**config.mk**
```make
export PLATFORM = asap7
export DESIGN_NAME = lsu_ctrl_flat
export DESIGN_NICKNAME = d
export VERILOG_FILES = /design/src/rtl/lsu_ctrl_if.sv /design/src/rtl/lsu_ctrl.sv /design/src/flat_wrapper.sv
export SDC_FILE = /design/constraint.sdc
export NUM_CORES = 1
export LEC_CHECK = 0
export ABC_AREA = 1
export BUFFER_PORTS_ARGS = -buffer_cell BUFx2_ASAP7_75t_R
export CORE_MARGIN = 1
export CORE_UTILIZATION = 52
export CORNER = TC
export CTS_CLUSTER_DIAMETER = 50
export DETAILED_ROUTE_END_ITERATION = 8
export GPL_TIMING_DRIVEN = 0
export PLACE_DENSITY = 0.87
export SLEW_MARGIN = 40
export SYNTH_ARGS = -nofsm -noshare
export SYNTH_HDL_FRONTEND = slang
export SYNTH_SLANG_ARGS = --single-unit
```
**constraint.sdc**
```tcl
# times in ps, capacitances in fF
create_clock -name clk -period 770 [get_ports clk]
set_input_delay 77 -clock clk [delete_from_list [all_inputs] [get_ports clk]]
set_output_delay 77 -clock clk [all_outputs]
set_load 1 [all_outputs]
```
**src/rtl/lsu_ctrl_if.sv**
```systemverilog
// Request/response and data-memory bus of the load/store controller.
// slave = the controller, master = MEM stage plus data memory.
interface lsu_ctrl_if #(parameter int ADDR_W = 6);
  logic              req_valid;
  logic              req_ready;
  logic              req_we;
  logic [2:0]        req_type;
  logic [31:0]       req_addr;
  logic [31:0]       req_wdata;
  logic              resp_valid;
  logic              resp_ready;
  logic [31:0]       resp_rdata;
  logic              resp_err;
  logic              dm_wr;
  logic [ADDR_W-1:0] dm_addr;
  logic [2:0]        dm_type;
  logic [31:0]       dm_din;
  logic [31:0]       dm_dout;

  modport slave (
    input  req_valid, req_we, req_type, req_addr, req_wdata, resp_ready, dm_dout,
    output req_ready, resp_valid, resp_rdata, resp_err, dm_wr, dm_addr, dm_type, dm_din
  );

  modport master (
    output req_valid, req_we, req_type, req_addr, req_wdata, resp_ready, dm_dout,
    input  req_ready, resp_valid, resp_rdata, resp_err, dm_wr, dm_addr, dm_type, dm_din
  );
endinterface

```
**src/rtl/lsu_ctrl.sv**
```systemverilog
// Single-outstanding load/store controller in front of the byte-addressed data memory.
// Optional LSU_ALIGN_CHECK_EN rejects misaligned word/half accesses instead of passing them on.
module lsu_ctrl #(
  parameter int ADDR_W    = 6,
  parameter int MEM_BYTES = 64
) (
  input  logic        clk,
  input  logic        rst,
  lsu_ctrl_if.slave   bus
);
  localparam int CW = ADDR_W + 3;
  localparam logic [CW-1:0] MEM_LIM = CW'(MEM_BYTES);

  typedef enum logic [2:0] {IDLE, WR, RD, CAP, ERR, RESP} state_t;

  state_t            state, nxt;
  logic              req_ready_q, resp_valid_q, resp_err_q, dm_wr_q;
  logic [31:0]       resp_rdata_q, dm_din_q;
  logic [ADDR_W-1:0] dm_addr_q;
  logic [2:0]        dm_type_q;

  logic              req_ready_d, resp_valid_d, resp_err_d, dm_wr_d;
  logic [31:0]       resp_rdata_d, dm_din_d;
  logic [ADDR_W-1:0] dm_addr_d;
  logic [2:0]        dm_type_d;

  logic [CW-1:0]     size, last;
  logic              misalign, chk_fail, accept;

  // Range check widened by 3 bits so addr+size cannot wrap past MEM_BYTES.
  always_comb begin
    case (bus.req_type)
      3'b000:        size = CW'(4);
      3'b001, 3'b010: size = CW'(2);
      default:       size = CW'(1);
    endcase
    last     = CW'(bus.req_addr[ADDR_W-1:0]) + size;
    misalign = 1'b0;
`ifdef LSU_ALIGN_CHECK_EN
    misalign = ((bus.req_type == 3'b000) && (bus.req_addr[1:0] != 2'b00)) ||
               (((bus.req_type == 3'b001) || (bus.req_type == 3'b010)) && bus.req_addr[0]);
`endif
    chk_fail = (bus.req_type > 3'b100) ||
               (bus.req_we && ((bus.req_type == 3'b010) || (bus.req_type == 3'b100))) ||
               (|bus.req_addr[31:ADDR_W]) ||
               (last > MEM_LIM) ||
               misalign;
  end

  assign accept = (state == IDLE) && bus.req_valid;

  always_ff @(posedge clk) begin
    if (rst) begin
      state        <= IDLE;
      req_ready_q  <= 1'b1;
      resp_valid_q <= 1'b0;
      resp_err_q   <= 1'b0;
      resp_rdata_q <= '0;
      dm_wr_q      <= 1'b0;
      dm_addr_q    <= '0;
      dm_type_q    <= '0;
      dm_din_q     <= '0;
    end else begin
      state        <= nxt;
      req_ready_q  <= req_ready_d;
      resp_valid_q <= resp_valid_d;
      resp_err_q   <= resp_err_d;
      resp_rdata_q <= resp_rdata_d;
      dm_wr_q      <= dm_wr_d;
      dm_addr_q    <= dm_addr_d;
      dm_type_q    <= dm_type_d;
      dm_din_q     <= dm_din_d;
    end
  end

  always_comb begin
    nxt = state;
    case (state)
      IDLE:    if (bus.req_valid) nxt = chk_fail ? ERR : (bus.req_we ? WR : RD);
      WR:      nxt = RESP;
      RD:      nxt = CAP;
      CAP:     nxt = RESP;
      ERR:     nxt = RESP;
      RESP:    if (bus.resp_ready) nxt = IDLE;
      default: nxt = IDLE;
    endcase
  end

  // Outputs are registered from the next state so each one is valid for the whole state.
  always_comb begin
    req_ready_d  = (nxt == IDLE);
    resp_valid_d = (nxt == RESP);
    dm_wr_d      = (nxt == WR);
    dm_din_d     = (nxt == WR) ? bus.req_wdata : '0;
    dm_addr_d    = dm_addr_q;
    dm_type_d    = dm_type_q;
    resp_rdata_d = resp_rdata_q;
    resp_err_d   = resp_err_q;
    if (accept && !chk_fail) begin
      dm_addr_d = bus.req_addr[ADDR_W-1:0];
      dm_type_d = bus.req_type;
    end
    if (accept) resp_rdata_d = '0;
    case (state)
      CAP:     resp_rdata_d = bus.dm_dout;
      ERR:     begin resp_rdata_d = '0; resp_err_d = 1'b1; end
      RESP:    if (bus.resp_ready) resp_err_d = 1'b0;
      default: ;
    endcase
  end

  assign bus.req_ready  = req_ready_q;
  assign bus.resp_valid = resp_valid_q;
  assign bus.resp_err   = resp_err_q;
  assign bus.resp_rdata = resp_rdata_q;
  assign bus.dm_wr      = dm_wr_q;
  assign bus.dm_addr    = dm_addr_q;
  assign bus.dm_type    = dm_type_q;
  assign bus.dm_din     = dm_din_q;
endmodule
```
**src/flat_wrapper.sv**
```systemverilog
// flat-port wrapper written by rule: the top's interface ports become plain ports
module lsu_ctrl_flat 
#(
  parameter int ADDR_W    = 6,
  parameter int MEM_BYTES = 64
)
  (clk, rst, bus_req_valid, bus_req_we, bus_req_type, bus_req_addr, bus_req_wdata, bus_resp_ready, bus_dm_dout, bus_req_ready, bus_resp_valid, bus_resp_rdata, bus_resp_err, bus_dm_wr, bus_dm_addr, bus_dm_type, bus_dm_din);
  lsu_ctrl_if #(.ADDR_W(ADDR_W)) bus_i ();
  input  logic clk;
  input  logic rst;
  input wire logic [$bits(bus_i.req_valid)-1:0] bus_req_valid;
  input wire logic [$bits(bus_i.req_we)-1:0] bus_req_we;
  input wire logic [$bits(bus_i.req_type)-1:0] bus_req_type;
  input wire logic [$bits(bus_i.req_addr)-1:0] bus_req_addr;
  input wire logic [$bits(bus_i.req_wdata)-1:0] bus_req_wdata;
  input wire logic [$bits(bus_i.resp_ready)-1:0] bus_resp_ready;
  input wire logic [$bits(bus_i.dm_dout)-1:0] bus_dm_dout;
  output wire logic [$bits(bus_i.req_ready)-1:0] bus_req_ready;
  output wire logic [$bits(bus_i.resp_valid)-1:0] bus_resp_valid;
  output wire logic [$bits(bus_i.resp_rdata)-1:0] bus_resp_rdata;
  output wire logic [$bits(bus_i.resp_err)-1:0] bus_resp_err;
  output wire logic [$bits(bus_i.dm_wr)-1:0] bus_dm_wr;
  output wire logic [$bits(bus_i.dm_addr)-1:0] bus_dm_addr;
  output wire logic [$bits(bus_i.dm_type)-1:0] bus_dm_type;
  output wire logic [$bits(bus_i.dm_din)-1:0] bus_dm_din;
  assign bus_i.req_valid = bus_req_valid;
  assign bus_i.req_we = bus_req_we;
  assign bus_i.req_type = bus_req_type;
  assign bus_i.req_addr = bus_req_addr;
  assign bus_i.req_wdata = bus_req_wdata;
  assign bus_i.resp_ready = bus_resp_ready;
  assign bus_i.dm_dout = bus_dm_dout;
  assign bus_req_ready = bus_i.req_ready;
  assign bus_resp_valid = bus_i.resp_valid;
  assign bus_resp_rdata = bus_i.resp_rdata;
  assign bus_resp_err = bus_i.resp_err;
  assign bus_dm_wr = bus_i.dm_wr;
  assign bus_dm_addr = bus_i.dm_addr;
  assign bus_dm_type = bus_i.dm_type;
  assign bus_dm_din = bus_i.dm_din;
  lsu_ctrl #(.ADDR_W(ADDR_W), .MEM_BYTES(MEM_BYTES)) u_core (.clk(clk), .rst(rst), .bus(bus_i));
endmodule
```
==> results by group <==
Synthesis
  – XOR/XNOR Fraction of Synth Area: 0
  – Syn Inst Count: between 300 and 400
  – Register bit total from synthesis: 80
  – Syn nets: roughly 490
  – Post-synthesis sequential area ratio: 0.4706
  – Post-synthesis area per instance: 0.1291 µm²
  – Compound-cell area share of the yosys netlist: 0.1421
  – Synth Cell Area: between 40 and 50 µm²
  – Library cells used by synthesis: 30
  – Adder-Cell Fraction of Synth Area: 0
  – Largest family of logic cells by synthesized area: simple AND/OR/NAND/NOR gates
  – Simple-Gate Fraction of Synth Area: 0.2582
  – Yosys warnings: 1

Route
  – Via count: ~3700
  – Drt drc: 0
  – Routed WL: between 1 and 1.5 mm
  – Via/cell ratio: 5.773
  – Iteration-0 DRC count of the detailed router: 63
  – Drt pass-1 iters: 2
  – Post-DR wirelength/cell: approximately 1.6 µm
  – Antenna-violating nets left: 0

CTS
  – Post-CTS Resized: 0
  – Post-CTS Setup Repair Bufs: 0
  – Number of hold buffers added after CTS: 0
  – Worst-Skew Late Latency: 67 ps
  – H-tree Lvls: 3
  – Clock-pin slew on the worst setup and hold paths: roughly 47 ps
  – CTS tree: done
  – Root buf cell: BUFx2
  – CTS Buf Count: 9
  – CTS sink cnt: 80
  – Clk buf depth: 2

Critical path
  – Slack of the worst reg-to-reg path: 488 ps
  – WS Path Type: register to register
  – Worst Path Buf+Inv: 1
  – Worst r2r src: u_core.state[0]
  – Most common cell on crit path: NOR2x1
  – CP max FO: 10
  – Reg2Reg Depth: 7
  – CP Cell Sequence: NAND2x1 > NOR2x1 > AO21x1 > NOR2x1 > BUFx2 > AO32x1 > AND2x2
  – Worst path slowest cell: DFFHQNx1
  – Crit path required time: 822 ps
  – CP peak stage delay: ~80 ps
  – Startpoint Class: register
  – CP endpoint kind: register
  – Critical Path AT: roughly 330 ps
  – R2r endpoint: u_core.bus.resp_rdata[8]
  – CP delay by family, top: simple AND/OR/NAND/NOR gates

Hold path
  – HP Class: primary input to register
  – Cells on Worst Hold Path: 2
  – Hold Path End: u_core.bus.dm_din[21]
  – Min-delay src: bus_req_wdata[21]

Floorplan
  – I/O pin cnt: roughly 180
  – Die height: 11.76 µm
  – Starting Density: 0.5397
  – Core ar.: roughly 90 µm²
  – Die area: around 140 µm²
  – Die width: 11.76 µm
  – FP Rows: 35

Finish
  – Area grow syn2layout: 34.68%
  – Final cell count without fillers: 649
  – Antenna cells: 0
  – Share of layout cells above drive strength 1: 0.5389
  – Nets: just under 700

STA
  – Final setup TNS: 0 ps
  – Final WS setup: between 400 and 500 ps
  – Actual slew at the worst max-slew pin: between 70 and 80 ps
  – Final period util: 0.3659
  – Rel. slew slack: 0.7544
  – Shortest period the worst path allows: ~280 ps
  – Final setup fails: 0
  – Max frequency: around 3500 MHz
  – Final Max Tran Viols: 0
  – Hold Violations, Final: 0
  – Clock Skew: roughly 7.8 ps
  – RSZ-0062 raised after global routing: no

GRT
  – Pin count of the biggest net entering global routing: 16
  – GRT Util Overall: 0.09102
  – GRT overflow: 0
  – Vias in the first global route: roughly 3600
  – First-pass GRT wire length: roughly 1.6 mm

Placement
  – Pre-CTS WS: ~470 ps
  – RePlAce Congestion: around 0.52
  – I/O Buffers: about 180
  – Placed cell count: about 630
  – Hpwl dp: 862.7 µm

Run status
  – Status: completed

Power
  – P_leak: approximately 65 nW
  – Pwr per Cell Area: 3942 mW/mm²
  – VDD IR max: between 2 and 2.5 mV

Run
  – Max Cap Viol: 0
[per-layer routing]
| layer | up-vias | track usage | wire [µm] |
|---|---|---|---|
| M1 | 1587 | - | - |
| M2 | 1812 | 0.1897 | 359 |
| M3 | 265 | 0.1696 | 429 |
| M4 | 83 | 0.04209 | 150 |
| M5 | 0 | 0.04932 | 86 |
| M6 | 0 | 0 | 0 |
| M7 | - | 0 | 0 |
[worst max-delay path by stage]
| stage | from | endpoint | slack (ps) | cells past startpoint |
|---|---|---|---|---|
| finish | u_core.state[0] | u_core.bus.resp_rdata[8] | 488 | 7 |
| global route | u_core.state[0] | u_core.bus.resp_rdata[8] | 478 | 7 |
| CTS | u_core.state[0] | u_core.bus.resp_rdata[8] | 486 | 7 |
| detailed placement | bus_req_addr[4] | u_core.bus.dm_din[6] | 466 | 10 |
| global placement | bus_req_addr[4] | u_core.bus.dm_din[14] | 467 | 10 |
| floorplan | bus_req_addr[4] | u_core.bus.dm_din[10] | 506 | 9 |
[cell families after synthesis]
group                  count (synthesis)
and+or+nand+nor                      128
buffers and inverters                114
DFF                                   80
AOI/OAI and AO/OA                     62
[sequential cells by signal, indices dropped and copies added (netlist names)]
register and cells:
u_core.state 3, u_core.bus.resp_err 1, u_core.bus.dm_addr 6, u_core.bus.req_ready 1, u_core.bus.dm_type 3, u_core.bus.dm_din 32, u_core.bus.resp_rdata 32, u_core.bus.resp_valid 1
u_core.bus.dm_wr 1
[stage by stage]
step                      utilization  hold WS [ps]  power [mW]  area [µm²]
final                          0.7268         15.99      0.2632       66.76
after detailed placement       0.7040         68.13      0.1783       64.66
after CTS                      0.7268         13.86      0.2644       66.76
after floorplan                     -         65.91      0.1622       49.57
after global placement         0.7040         67.09      0.1776       64.66
after global routing           0.7268         7.636      0.2708       66.76
[where the power goes]
part | leakage (nW) | switching, mW | internal (mW)
combinational | 44.9 | 0.0232 | 0.0206
clock | 2.77 | 0.0476 | 0.0434
sequential | 17.6 | 0.00143 | 0.127
total | 65.2 | 0.0722 | 0.191
[cell usage after synthesis (all sizes together)]
library cell,count,share of area
AO32,32,0.075
BUF,22,0.047
OR3,1,0.0018
AND3,32,0.067
NAND3,3,0.012
DFFHQN,80,0.47
AOI211,1,0.0035
OR2,2,0.0035
AO21,3,0.0053
AND2,37,0.068
OA211,1,0.0024
INV,92,0.082
NOR2,33,0.065
AND5,1,0.0024
OA21,11,0.023
AOI21,12,0.028
OAI21,2,0.0047
NAND2,19,0.038
[worst reg2reg max path, delay by kind of cell (launching register included)]
family | cells | stage delay [ps]
AND/OR/NAND/NOR | 4 | 97
flip-flops | 1 | 80
buffers and inverters | 1 | 35
AO/OA/AOI/OAI | 2 | 56
[layout make-up]
class	instances	area, µm²
plain buffers	22	2.318
clock buffers	12	1.648
clock inverters	4	0.4520
fillers	464	25.09
inverters	92	4.082
multi-input cells	190	19.84
flip-flops and latches	80	23.33
well taps	70	2.041
repair buffers	179	13.05
[cell usage in the layout, fill, tap and decap left out, types with 3 or more instances in the layout]
cell      Yosys  layout
AO32x1       32      32
OA21x2       11      11
INVx1        88      88
INVx2         4       4
AO21x1        3       3
NAND2x2       4       4
BUFx2        15     203
NOR2x1       27      27
AND3x1        3       3
NAND2x1      15      15
DFFHQNx1     80      80
NOR2x2        6       6
BUFx6f        3       3
AND3x2       28      28
AOI21x1      12      12
AND2x2       35      35
No activity file was read; power rests on OpenSTA's default activity.
